### src/rtl/lc2k_pkg.sv
// Shared LC-2K fetch definitions: fetch state encoding, opcode field bounds,
// the halt opcode and the 32-bit word type.
package lc2k_pkg;

  typedef logic [31:0] word_t;

  typedef enum logic [1:0] {
    ST_FETCH  = 2'd0,
    ST_DRAIN  = 2'd1,
    ST_HOLD   = 2'd2,
    ST_HALTED = 2'd3
  } fetch_state_e;

  localparam int         OPC_HI      = 24;
  localparam int         OPC_LO      = 22;
  localparam logic [2:0] OPCODE_HALT = 3'b110;

  function automatic logic is_halt(input word_t instr);
    return instr[OPC_HI:OPC_LO] == OPCODE_HALT;
  endfunction

endpackage

### src/rtl/instr_fetch_unit.sv
// LC-2K instruction fetch unit: one outstanding imem request, one-entry hold
// buffer to decode, redirect squash/drain. IFU_PERF_COUNT_EN adds fetch_count.
module instr_fetch_unit
  import lc2k_pkg::*;
#(
  parameter logic [31:0] RESET_PC = 32'd0,
  parameter int          ADDR_W   = 16
) (
  input  logic              clk,
  input  logic              reset,
  input  logic              redirect_valid,
  input  logic [31:0]       redirect_target,
  output logic              imem_req,
  output logic [ADDR_W-1:0] imem_addr,
  input  logic              imem_ack,
  input  logic [31:0]       imem_rdata,
  output logic              fetch_valid,
  input  logic              fetch_ready,
  output logic [31:0]       fetch_instr,
  output logic [31:0]       fetch_pc,
  output logic [31:0]       fetch_pc_plus_one
`ifdef IFU_PERF_COUNT_EN
  ,
  output logic [31:0]       fetch_count
`endif
);

  fetch_state_e state_q, state_d;
  word_t        pc_q, pc_d;
  word_t        target_q, target_d;
  word_t        instr_q, instr_d;
  word_t        fpc_q, fpc_d;
  word_t        fpc1_q, fpc1_d;
  logic         req_en_q, req_en_d;
  logic         ack;
  logic         handshake;

  // pc_q is the address on the bus; during DRAIN it stays on the squashed
  // request while target_q remembers where to go once the ack lands.
  assign imem_req          = req_en_q && (state_q == ST_FETCH || state_q == ST_DRAIN);
  assign imem_addr         = pc_q[ADDR_W-1:0];
  assign fetch_valid       = (state_q == ST_HOLD) && !redirect_valid;
  assign handshake         = fetch_valid && fetch_ready;
  assign ack               = imem_req && imem_ack;
  assign fetch_instr       = instr_q;
  assign fetch_pc          = fpc_q;
  assign fetch_pc_plus_one = fpc1_q;

  always_comb begin
    // NOTE: every _d gets its current value first so no path leaves a latch.
    state_d  = state_q;
    pc_d     = pc_q;
    target_d = target_q;
    instr_d  = instr_q;
    fpc_d    = fpc_q;
    fpc1_d   = fpc1_q;
    req_en_d = 1'b1;

    if (redirect_valid) begin
      if (state_q == ST_FETCH && imem_req && !ack) begin
        state_d  = ST_DRAIN;
        target_d = redirect_target;
      end else if (state_q == ST_DRAIN && !ack) begin
        target_d = redirect_target;
      end else begin
        state_d = ST_FETCH;
        pc_d    = redirect_target;
      end
    end else begin
      unique case (state_q)
        ST_FETCH: begin
          if (ack) begin
            instr_d = imem_rdata;
            fpc_d   = pc_q;
            fpc1_d  = pc_q + 32'd1;
            state_d = ST_HOLD;
          end
        end
        ST_DRAIN: begin
          if (ack) begin
            state_d = ST_FETCH;
            pc_d    = target_q;
          end
        end
        ST_HOLD: begin
          if (handshake) begin
            pc_d    = pc_q + 32'd1;
            state_d = is_halt(instr_q) ? ST_HALTED : ST_FETCH;
          end
        end
        ST_HALTED: ;
        default: state_d = ST_FETCH;
      endcase
    end
  end

  // NOTE: state registers use non-blocking assignment so all flops update together.
  always_ff @(posedge clk or posedge reset) begin
    if (reset) begin
      state_q  <= ST_FETCH;
      pc_q     <= RESET_PC;
      target_q <= RESET_PC;
      instr_q  <= '0;
      fpc_q    <= '0;
      fpc1_q   <= '0;
      req_en_q <= 1'b0;
    end else begin
      state_q  <= state_d;
      pc_q     <= pc_d;
      target_q <= target_d;
      instr_q  <= instr_d;
      fpc_q    <= fpc_d;
      fpc1_q   <= fpc1_d;
      req_en_q <= req_en_d;
    end
  end

`ifdef IFU_PERF_COUNT_EN
  word_t count_q, count_d;

  always_comb begin
    count_d = count_q;
    if (handshake) count_d = count_q + 32'd1;
  end

  always_ff @(posedge clk or posedge reset) begin
    if (reset) count_q <= '0;
    else       count_q <= count_d;
  end

  assign fetch_count = count_q;
`endif

endmodule

### config.mk
export PLATFORM = asap7
export DESIGN_NAME = instr_fetch_unit
export DESIGN_NICKNAME = d
export VERILOG_FILES = /design/src/rtl/lc2k_pkg.sv /design/src/rtl/instr_fetch_unit.sv
export SDC_FILE = /design/constraint.sdc
export NUM_CORES = 1
export LEC_CHECK = 0
export BUFFER_PORTS_ARGS = -buffer_cell BUFx2_ASAP7_75t_R
export CAP_MARGIN = 10
export CORE_AREA = 1 1 16.1 16.3
export CORNER = BC
export CTS_BUF_LIST = BUFx4_ASAP7_75t_R
export DETAILED_ROUTE_END_ITERATION = 10
export DIE_AREA = 0 0 17.1 17.3
export GPL_TIMING_DRIVEN = 0
export PLACE_DENSITY = 0.91
export SLEW_MARGIN = 20
export SYNTH_ARGS = -nofsm -noshare
export SYNTH_HDL_FRONTEND = slang
export SYNTH_SLANG_ARGS = --single-unit
export TNS_END_PERCENT = 50
### constraint.sdc
# times in ps, capacitances in fF
create_clock -name clk -period 435 [get_ports clk]
set_input_delay 87 -clock clk [delete_from_list [all_inputs] [get_ports clk]]
set_output_delay 87 -clock clk [all_outputs]
set_load 1 [all_outputs]
==> impl_metrics.csv, run 1 <==
group,metric,value,unit
grt,grt_max_degree,50,
sta,final_max_slew_viol_count,0,
critical_path,reg2reg_from,"state_q[0]$_DFFE_PP0P_",
power,p_leak,73.1,nW
sta,hold_violations,0,
logic_synthesis,syn_area_per_cell,0.141,sq um
status,status,"complete, no violations",
drt,drc,0,
critical_path,required,348,ps
layout,multi_input_area,49.0,sq um
critical_path,setup.worst_path.end_class,"output port",
place,place_area,148,sq um
critical_path,crit_top_cell,"BUFx2",
critical_path,cp.depth,7,
clock_tree,postCtsSetupBuffers,0,
logic_synthesis,ys_types,35,
logic_synthesis,ys_ff_latch,163,
sta,whs,38.9,ps
drt,first_pass_iters,4,
logic_synthesis,synth_top_area_share,50.1,%
clock_tree,cts_hold_buf,0,
floorplanning,dieHeight,17.3,um
layout,stdcell_area,153,sq um
clock_tree,h-tree-depth,4,
layout,drive_above_1_share,41.6,%
floorplanning,core,228,sq um
drt,wl_per_cell,2.10,um
logic_synthesis,ys_seq_area_share,50.1,%
place,dp_hpwl,2.20,mm
critical_path,worstPathCellList,"INVx1 -> OR3x1 -> BUFx2 -> INVx1 -> BUFx2 -> BUFx2 -> BUFx2",
power,p_total,2.99,mW
sta,tightestPinTransition,116,ps
sta,post-route-period-util,93.7,%
layout,fin_util,67.1,%
floorplanning,num_io_pins,183,
clock_tree,clock-sinks,163,
place,io_buffers,182,
place,gp_congestion,0.604,
critical_path,crit_start,"state_q[0]$_DFFE_PP0P_",
flow_run,maxCapViolCount,0,
critical_path,cp-start-kind,"flip-flop",
critical_path,r2r_end,"pc_q[12]$_DFFE_PP0P_",
floorplanning,start_util,54.1,%
critical_path,cp-endpoint,"fetch_valid",
clock_tree,cts.repair.resized,0,
critical_path,slowest_delay,57,ps
floorplanning,dieArea,296,sq um
logic_synthesis,synthTopCellsByArea,"DFFASRHQNx1 50%, OA21x2 9.4%, NAND2x1 6.1%",
drt,detail_route.vias_per_cell,6.93,
layout,synthToLayoutAreaGrowth,24.1,%
power,power_density,19600,mW/mm^2
grt,grt_usage,11.6,%
sta,rsz0062_at_grt,"no",
drt,antenna_left,0,
logic_synthesis,yosysTopAreaCell,"DFFASRHQNx1",
critical_path,cpMaxStageDelayCell,"DFFASRHQNx1",
drt,initialDrtViolationCount,290,
sta,max_freq,2.45,GHz
sta,final-setup-viol-count,0,
power,irDropWorstVdd,5.65,mV
drt,drt-total-wl,2.86,mm
logic_synthesis,syn-instance-count,871,
floorplanning,die_w,17.1,um
clock_tree,clock_path_buffers,2,
critical_path,rr_worst_depth,8,
grt,gr-total-overflow,0,
critical_path,cp_top_family,"buffers and inverters",
drt,vias,9447,
sta,relSlewSlack,63.8,%
clock_tree,clkTransAtPathRegs,23,ps
logic_synthesis,syn_area,123,sq um
min_path,hp-class,"reg2reg",
critical_path,critPathKind,"reg2out",
grt,grt_pass1_wl,4.44,mm
layout,nets,1307,
floorplanning,rows,56,
clock_tree,root_buffer,"BUFx4",
sta,finClkSkew,4.75,ps
layout,fillers,1081,
clock_tree,cts_made_buffers,17,
sta,post-route-min-period,408,ps
clock_tree,cts_tree,"done",
critical_path,worstPathMaxFanout,10,
layout,seq_area,61.8,sq um
grt,grt_pass1_vias,8376,
critical_path,cp.arrival,321,ps
critical_path,rrSetupSlack,150,ps
critical_path,path_buf_inv,6,
layout,n_antenna_cell,0,
clock_tree,clkLatencyLatePin,58,ps
logic_synthesis,yosysWarningCount,1,
## through the flow
stage / std cells / TNS [ps] / setup WS, ps
after detailed placement: 1331 / 0 / 79.7
after global routing: 1363 / 0 / 21.8
after global placement: 1328 / -5683 / -41.6
after CTS: 1363 / 0 / 31.9
final: 1363 / 0 / 27.2
after floorplan: 1034 / 0 / 41.8
## final cells by class
cell class                 count  share of cell area, %
inverter                     158                   4.54
sequential                   163                   40.4
clock buffer                  18                   1.20
clock inverter                14                   2.12
tap                          112                   2.14
multi-input combinational    475                   32.0
tie                          164                   4.69
buffer                        74                   3.61
timing repair buffer         185                   9.30
## sequential cells by signal, summed over array words and instances (netlist names)
name               count
fetch_pc              32
fetch_instr           32
target_q              32
fetch_pc_plus_one     32
pc_q                  32
state_q                2
req_en_q               1
## cells in the mapped netlist
cell	instances
DFFASRHQNx1	163
AOI21x1	10
TIEHIx1	1
BUFx2	69
OA22x2	2
BUFx3	4
AO32x1	2
INVx1	158
OA222x2	7
OR4x1	10
NAND3x1	1
OAI22x1	6
AND2x2	33
XNOR2x2	7
NOR2x1	13
AO222x2	10
AO22x2	1
AND4x1	2
OA211x2	7
OR3x1	21
NAND2x1	86
OR2x2	41
AOI22x1	2
OA21x2	114
XOR2x2	4
AO21x1	36
OAI21x1	13
OR3x2	2
OR5x1	5
AND5x1	2
OA33x2	1
AO22x1	16
BUFx6f	1
AO221x1	11
AND3x1	10
## worst reg2reg max path: cells and delay by family, from the launching register on
kind / cells / stage delay [ps]
and+or+nand+nor: 1 / 27
AOI/OAI and AO/OA: 2 / 35
DFF: 1 / 57
buffers and inverters: 5 / 152
## layer usage
layer | share of wire (%) | vias to the layer above | track usage (%) | wire (um)
M3 | 47 | 896 | 22.7 | 1350
M6 | 0.10 | 0 | 0 | 3
M5 | 4.4 | 5 | 3.78 | 126
M4 | 16 | 135 | 3.96 | 471
M7 | 0 | - | 0 | 0
M1 | - | 3392 | - | -
M2 | 32 | 5019 | 27.0 | 905
## worst min-delay path by stage
| stage | start | endpoint | slack (ps) | cells after the start |
|---|---|---|---|---|
| after CTS | fetch_pc_plus_one[23]$_DFFE_PP0P_ | fetch_pc_plus_one[23]$_DFFE_PP0P_ | 39 | 1 |
| after detailed placement | fetch_pc_plus_one[23]$_DFFE_PP0P_ | fetch_pc_plus_one[23]$_DFFE_PP0P_ | 38 | 1 |
| after floorplan | fetch_pc_plus_one[23]$_DFFE_PP0P_ | fetch_pc_plus_one[23]$_DFFE_PP0P_ | 37 | 1 |
| final | fetch_pc_plus_one[20]$_DFFE_PP0P_ | fetch_pc_plus_one[20]$_DFFE_PP0P_ | 39 | 1 |
| after global placement | fetch_pc_plus_one[20]$_DFFE_PP0P_ | fetch_pc_plus_one[20]$_DFFE_PP0P_ | 38 | 1 |
| after global routing | redirect_target[27] | target_q[27]$_DFFE_PP0P_ | 38 | 2 |
## power breakdown
group / leakage (nW) / total (mW) / switching [mW] / internal (mW)
registers: 19.5 / 1.19 / 0.189 / 0.997
clock network: 2.69 / 0.373 / 0.243 / 0.130
logic: 50.9 / 1.43 / 0.664 / 0.767
## cells by family (layout without fill, tap and decap cells)
logic type                Yosys count  in the layout  synth area share (%)
other                               1            164                0.0355
xor gates and xnor gates           11             11                  1.43
and+or+nand+nor                   226            226                  16.4
DFF                               163            163                  50.1
buffers and inverters             232            449                  10.1
AOI/OAI and AO/OA                 238            238                  21.9
## cells in the final DEF (no fill, tap or decap), types with 5 or more instances in the layout
cell,netlist,routed
NOR2x1,13,13
AND3x1,10,10
NAND2x1,86,86
AO22x1,16,16
OA211x2,7,7
AO222x2,10,10
DFFASRHQNx1,163,163
INVx1,158,157
OR3x1,21,21
AO221x1,11,11
AND2x2,33,33
OR5x1,5,5
OR2x2,41,41
XNOR2x2,7,7
OAI22x1,6,6
BUFx2,69,251
AOI21x1,10,10
OA21x2,114,114
AO21x1,36,36
OR4x1,10,10
OA222x2,7,7
TIEHIx1,1,164
OAI21x1,13,13
BUFx4,0,18
No activity file was read; power rests on OpenSTA's default activity.
==> run 2, diff against run 1 <==
--- a/config.mk
+++ b/config.mk
@@ -5,15 +5,16 @@
 export SDC_FILE = /design/constraint.sdc
 export NUM_CORES = 1
 export LEC_CHECK = 0
-export BUFFER_PORTS_ARGS = -buffer_cell BUFx2_ASAP7_75t_R
 export CAP_MARGIN = 10
 export CORE_AREA = 1 1 16.1 16.3
 export CORNER = BC
 export CTS_BUF_LIST = BUFx4_ASAP7_75t_R
 export DETAILED_ROUTE_END_ITERATION = 10
 export DIE_AREA = 0 0 17.1 17.3
+export DONT_BUFFER_PORTS = 1
 export GPL_TIMING_DRIVEN = 0
-export PLACE_DENSITY = 0.91
+export PLACE_DENSITY = 0.83
+export REMOVE_ABC_BUFFERS = 1
 export SLEW_MARGIN = 20
 export SYNTH_ARGS = -nofsm -noshare
 export SYNTH_HDL_FRONTEND = slang
==> run 2 against run 1 <==
Critical path depth fell by 4; core utilization fell by 7.6 points; combinational power fell by 22%; clock skew fell by 0.42 ps; first-iteration DRC count fell by 40%; sequential power barely moved; non-clock buffer count fell by 246; setup slack improved by 29 ps; final cell count fell by 18%.
==> impl_metrics.csv, run 2 (synthesis gave the netlist of run 1 again) <==
group,metric,value,unit
grt,grt_pass1_wl,3.93,mm
floorplanning,dieArea,296,sq um
sta,setup_slack,56.1,ps
floorplanning,dieHeight,17.3,um
layout,most-common-layout-cells,"164 x TIEHIx1, 163 x DFFASRHQNx1, 156 x INVx1",
clock_tree,cts_made_buffers,17,
sta,whs,30.3,ps
sta,finalSetupTns,0,ps
layout,stdcell_area,136,sq um
layout,drive_above_1_share,27.8,%
clock_tree,h-tree-depth,4,
critical_path,critPathKind,"reg2out",
power,combPwrFrac,41.7,%
floorplanning,num_io_pins,183,
sta,max_freq,2.64,GHz
drt,wl_per_cell,2.28,um
power,irDropWorstVdd,4.98,mV
layout,n_antenna_cell,0,
drt,first_pass_iters,4,
place,io_buffers,0,
sta,post-route-min-period,379,ps
sta,finClkSkew,4.33,ps
critical_path,worstPathMaxFanout,44,
power,p_int,1.69,mW
power,pwr-share-seq,45.7,%
clock_tree,root_buffer,"BUFx4",
power,p_leak,64.4,nW
place,place_area,132,sq um
critical_path,cp.arrival,292,ps
layout,nets,1061,
place,preCtsSetupSlack,101,ps
layout,fillers,1145,
clock_tree,cts.repair.resized,0,
sta,rsz0062_at_grt,"no",
grt,grt_usage,10.3,%
sta,hold_violations,0,
sta,relSlewSlack,49.5,%
drt,drc,0,
floorplanning,die_w,17.1,um
drt,drt-total-wl,2.55,mm
drt,detail_route.vias_per_cell,7.37,
sta,tightestPinTransition,162,ps
drt,vias,8227,
power,p_switching,0.982,mW
power,p_clk_share,12.6,%
critical_path,cp-start-kind,"flip-flop",
layout,synthToLayoutAreaGrowth,9.99,%
floorplanning,core,228,sq um
drt,initialDrtViolationCount,175,
clock_tree,postCtsSetupBuffers,0,
power,power_switching_share,36.8,%
clock_tree,clock_path_buffers,2,
grt,gr-total-overflow,0,
clock_tree,clkTransAtPathRegs,23,ps
layout,final_common_cell,"TIEHIx1",
flow_run,maxCapViolCount,0,
clock_tree,cts_hold_buf,0,
grt,grt_pass1_vias,7353,
place,gp_congestion,0.541,
place,dp_hpwl,1.80,mm
critical_path,required,348,ps
sta,final-setup-viol-count,0,
drt,antenna_left,0,
min_path,hp-class,"in2reg",
power,p_total,2.67,mW
grt,grt_max_degree,47,
sta,post-route-period-util,87.1,%
power,power_density,19700,mW/mm^2
status,status,"complete, no violations",
floorplanning,rows,56,
clock_tree,clkLatencyLatePin,57,ps
clock_tree,clock-sinks,163,
clock_tree,cts_tree,"done",
sta,final_max_slew_viol_count,0,
floorplanning,start_util,54.1,%
layout,multi_input_area,49.0,sq um
critical_path,setup.worst_path.end_class,"output port",
layout,seq_area,61.8,sq um
## run 2: cell types whose count changed in the layout (fill, tap and decap cells not counted), moves of 2 or more
cell,change
BUFx2,-251
BUFx16f,+7
INVx2,+6
BUFx3,-4
CKINVDCx6p67,-3
CKINVDCx5p33,-2
## run 2: final timing paths
path                       slack (ps)                                end  depth (start not counted)                              start
max                                56                        fetch_valid                          3             state_q[0]$_DFFE_PP0P_
min                                30            target_q[1]$_DFFE_PP0P_                          1                 redirect_target[1]
max reg2reg                        93  fetch_pc_plus_one[31]$_DFFE_PP0P_                          6                pc_q[0]$_DFFE_PP0P_
min reg2reg                        39  fetch_pc_plus_one[18]$_DFFE_PP0P_                          1  fetch_pc_plus_one[18]$_DFFE_PP0P_
max in group asynchronous         297               pc_q[24]$_DFFE_PP0P_                          3                              reset
min in group asynchronous          33        fetch_instr[25]$_DFFE_PP0P_                          1                              reset
## run 2: worst max-delay path, cell delays in order, from the launching register on
cell and delay [ps]:
DFFASRHQNx1 56, INVx1 31, OR3x1 54, INVx2 77
## run 2: cell type report
cell class / instances / share of cell area (%)
timing repair buffer: 13 / 2.88
clock buffer: 17 / 1.28
clock inverter: 15 / 1.26
tie: 164 / 5.29
inverter: 158 / 5.13
multi-input combinational: 475 / 36.2
tap: 112 / 2.41
sequential: 163 / 45.6
## run 2: metrics by stage
stage | util (%) | instances
after floorplan | - | 960
after global placement | 56.2 | 1072
after detailed placement | 58.0 | 1085
after CTS | 59.5 | 1117
after global routing | 59.5 | 1117
final | 59.5 | 1117
## run 2: metal layers
| metal | part of all wire [%] | GRT usage [%] | up-vias | routed length, um |
|---|---|---|---|---|
| M5 | 5.0 | 3.46 | 0 | 127 |
| M4 | 13 | 3.74 | 109 | 343 |
| M3 | 46 | 19.9 | 665 | 1170 |
| M6 | 0 | 0 | 0 | 0 |
| M7 | 0 | 0 | - | 0 |
| M1 | - | - | 2900 | - |
| M2 | 36 | 23.7 | 4553 | 904 |
## run 2: power by group through the flow
stage          clock, mW  sequential, mW  combinational [mW]
4_1_cts            0.340            1.22                1.12
2_1_floorplan          0            1.22               0.990
3_3_place_gp           0            1.24                1.11
3_5_place_dp           0            1.24                1.11
6_report           0.337            1.22                1.11
5_1_grt            0.356            1.24                1.16
==> run 3, diff against run 2 <==
--- a/config.mk
+++ b/config.mk
@@ -5,12 +5,13 @@
 export SDC_FILE = /design/constraint.sdc
 export NUM_CORES = 1
 export LEC_CHECK = 0
+export ABC_AREA = 1
 export CAP_MARGIN = 10
-export CORE_AREA = 1 1 16.1 16.3
+export CORE_AREA = 1 1 16.8 17
 export CORNER = BC
 export CTS_BUF_LIST = BUFx4_ASAP7_75t_R
 export DETAILED_ROUTE_END_ITERATION = 10
-export DIE_AREA = 0 0 17.1 17.3
+export DIE_AREA = 0 0 17.8 18
 export DONT_BUFFER_PORTS = 1
 export GPL_TIMING_DRIVEN = 0
 export PLACE_DENSITY = 0.83
==> run 3 against run 2 <==
Routed wire length down 0.59%; register-to-register slack improved by 34 ps; clock skew rose by 0.11 ps; final cell count up 12%; worst hold slack worse by 6.3 ps; clock-buffer cell count up 2; die area rose by 8.3%; non-clock buffer count is 3 lower; critical path type unchanged.
==> impl_metrics.csv, run 3 <==
group,metric,value,unit
sta,whs,23.9,ps
place,place_inst,1217,
grt,gr-total-overflow,0,
logic_synthesis,netlist_top_cells_count,"171 x INVx1, 163 x DFFASRHQNx1, 154 x NOR2x1",
logic_synthesis,synth_top_area_share,46.1,%
critical_path,setup.worst_path.end_class,"output port",
layout,synthToLayoutAreaGrowth,8.74,%
grt,grt_max_degree,65,
sta,post-route-min-period,312,ps
power,pwr-share-seq,43.7,%
layout,drive_above_1_share,14.0,%
logic_synthesis,yosys_most_used_dff,"DFFASRHQNx1",
min_path,hp-class,"in2async",
logic_synthesis,async_flop_share,100,%
floorplanning,rows,58,
status,status,"complete, no violations",
clock_tree,clock_path_buffers,2,
grt,grt_pass1_wl,4.00,mm
logic_synthesis,yosysWarningCount,1,
power,power_switching_share,41.3,%
logic_synthesis,syn-instance-count,988,
clock_tree,clkTransAtPathRegs,21,ps
drt,antenna_left,0,
clock_tree,h-tree-depth,4,
clock_tree,clock-sinks,163,
sta,final-setup-viol-count,0,
layout,stdcell_area,146,sq um
place,dp_hpwl,1.84,mm
logic_synthesis,ys_types,29,
logic_synthesis,syn_area_per_cell,0.136,sq um
sta,setup_slack,123,ps
drt,wl_per_cell,2.03,um
layout,most-common-layout-cells,"169 x INVx1, 164 x TIEHIx1, 163 x DFFASRHQNx1",
clock_tree,cts_hold_buf,0,
grt,grt_pass1_vias,7749,
critical_path,slowest_delay,67,ps
logic_synthesis,ys_ff_latch,163,
sta,hold_violations,0,
layout,nets,1189,
layout,multi_input_area,59.3,sq um
critical_path,required,348,ps
critical_path,worstPathCellList,"INVx1 -> NOR2x1 -> NAND2x1 -> INVx2",
clock_tree,cts.repair.resized,0,
sta,finalSetupTns,0,ps
floorplanning,core,247,sq um
power,p_leak,67.3,nW
floorplanning,dieHeight,18,um
logic_synthesis,synthTopCellsByArea,"DFFASRHQNx1 46%, NOR2x1 10%, NAND2x1 8.3%",
critical_path,cp-start-kind,"flip-flop",
critical_path,cp.arrival,225,ps
power,p_switching,1.16,mW
drt,vias,8415,
drt,drc,0,
floorplanning,dieArea,320,sq um
power,irDropWorstVdd,5.71,mV
critical_path,cp.depth,4,
clock_tree,cts_made_buffers,17,
clock_tree,cts_tree,"done",
power,combPwrFrac,44.4,%
logic_synthesis,ys_seq_area_share,46.1,%
sta,final_max_slew_viol_count,0,
sta,max_freq,3.20,GHz
critical_path,critPathKind,"reg2out",
place,place_area,142,sq um
drt,initialDrtViolationCount,166,
place,io_buffers,0,
layout,n_antenna_cell,0,
floorplanning,die_w,17.8,um
sta,rsz0062_at_grt,"no",
logic_synthesis,yosysMostFrequentCell,"INVx1",
place,preCtsSetupSlack,113,ps
critical_path,cpMaxStageDelayCell,"INVx2",
power,p_int,1.64,mW
layout,fin_util,59.0,%
power,p_total,2.80,mW
clock_tree,postCtsSetupBuffers,0,
logic_synthesis,yosysTopAreaCell,"DFFASRHQNx1",
clock_tree,clkLatencyLatePin,57,ps
place,gp_congestion,0.540,
layout,stdcell_count,1248,
critical_path,cp_top_family,"buffers and inverters",
drt,detail_route.vias_per_cell,6.74,
drt,first_pass_iters,4,
floorplanning,num_io_pins,183,
sta,post-route-period-util,71.8,%
power,power_density,19200,mW/mm^2
sta,finClkSkew,4.43,ps
layout,final_common_cell,"INVx1",
flow_run,maxCapViolCount,0,
critical_path,path_buf_inv,2,
critical_path,worstPathMaxFanout,33,
grt,grt_usage,9.66,%
drt,drt-total-wl,2.53,mm
power,p_clk_share,11.9,%
sta,relSlewSlack,23.0,%
layout,seq_area,61.8,sq um
layout,fillers,1268,
sta,tightestPinTransition,246,ps
logic_synthesis,syn_area,134,sq um
floorplanning,start_util,54.2,%
critical_path,rr_worst_depth,7,
clock_tree,root_buffer,"BUFx4",
-- run 3: cell types whose count changed after synthesis, sizes merged, moves of 11 or more --
cell   before  now
AO21       36   72
OAI21      13   28
AOI21      10   40
AO221      11    0
OR2        41    2
NOR2       13  159
INV       158  174
OA21      114   49
OR3        23    0
BUF        74   60
NAND2      86  131
NAND3       1   19
-- run 3: path summary, 6_finish.rpt --
path	endpoint	startpoint	slack (ps)
hold reg to reg	fetch_pc_plus_one[31]$_DFFE_PP0P_	fetch_pc_plus_one[31]$_DFFE_PP0P_	38
min in group clk	fetch_instr[17]$_DFFE_PP0P_	imem_rdata[17]	28
setup reg to reg	pc_q[23]$_DFFE_PP0P_	state_q[1]$_DFFE_PP0P_	127
hold / removal	fetch_instr[7]$_DFFE_PP0P_	reset	24
setup / recovery	fetch_valid	state_q[0]$_DFFE_PP0P_	123
max in group asynchronous	target_q[17]$_DFFE_PP0P_	reset	306
-- run 3: kinds of logic (layout without fill, tap and decap cells) --
family | Yosys count | in the layout | share of synthesized area (%)
buf+inv | 234 | 215 | 9.61
other cells | 1 | 164 | 0.0327
simple gates | 355 | 355 | 24.8
xor+xnor | 12 | 12 | 1.44
flops | 163 | 163 | 46.1
compound gates | 223 | 223 | 18.0
-- run 3: power by group through the flow --
stage               Combinational (mW)  Clock, mW  Sequential (mW)
floorplan                         1.15          0             1.22
global placement                  1.27          0             1.25
detailed placement                1.24          0             1.24
CTS                               1.25      0.338             1.23
global route                      1.31      0.353             1.24
finish                            1.24      0.332             1.22
-- run 3: cell type report --
type                       instances  area share, %
tie                              164           4.93
inverter                         174           5.30
tap                              116           2.32
clock inverter                    12          0.831
multi-input combinational        590           40.7
clock buffer                      19           1.33
sequential                       163           42.4
timing repair buffer              10           2.16
-- run 3: metal layers --
layer / wire (um) / share of wire, % / track usage [%] / vias up
M2: 947 / 37 / 22.5 / 4625
M4: 294 / 12 / 3.60 / 126
M3: 1150 / 46 / 18.6 / 538
M6: 0 / 0 / 0 / 0
M7: 0 / 0 / 0 / -
M1: - / - / - / 3126
M5: 136 / 5.4 / 3.09 / 0
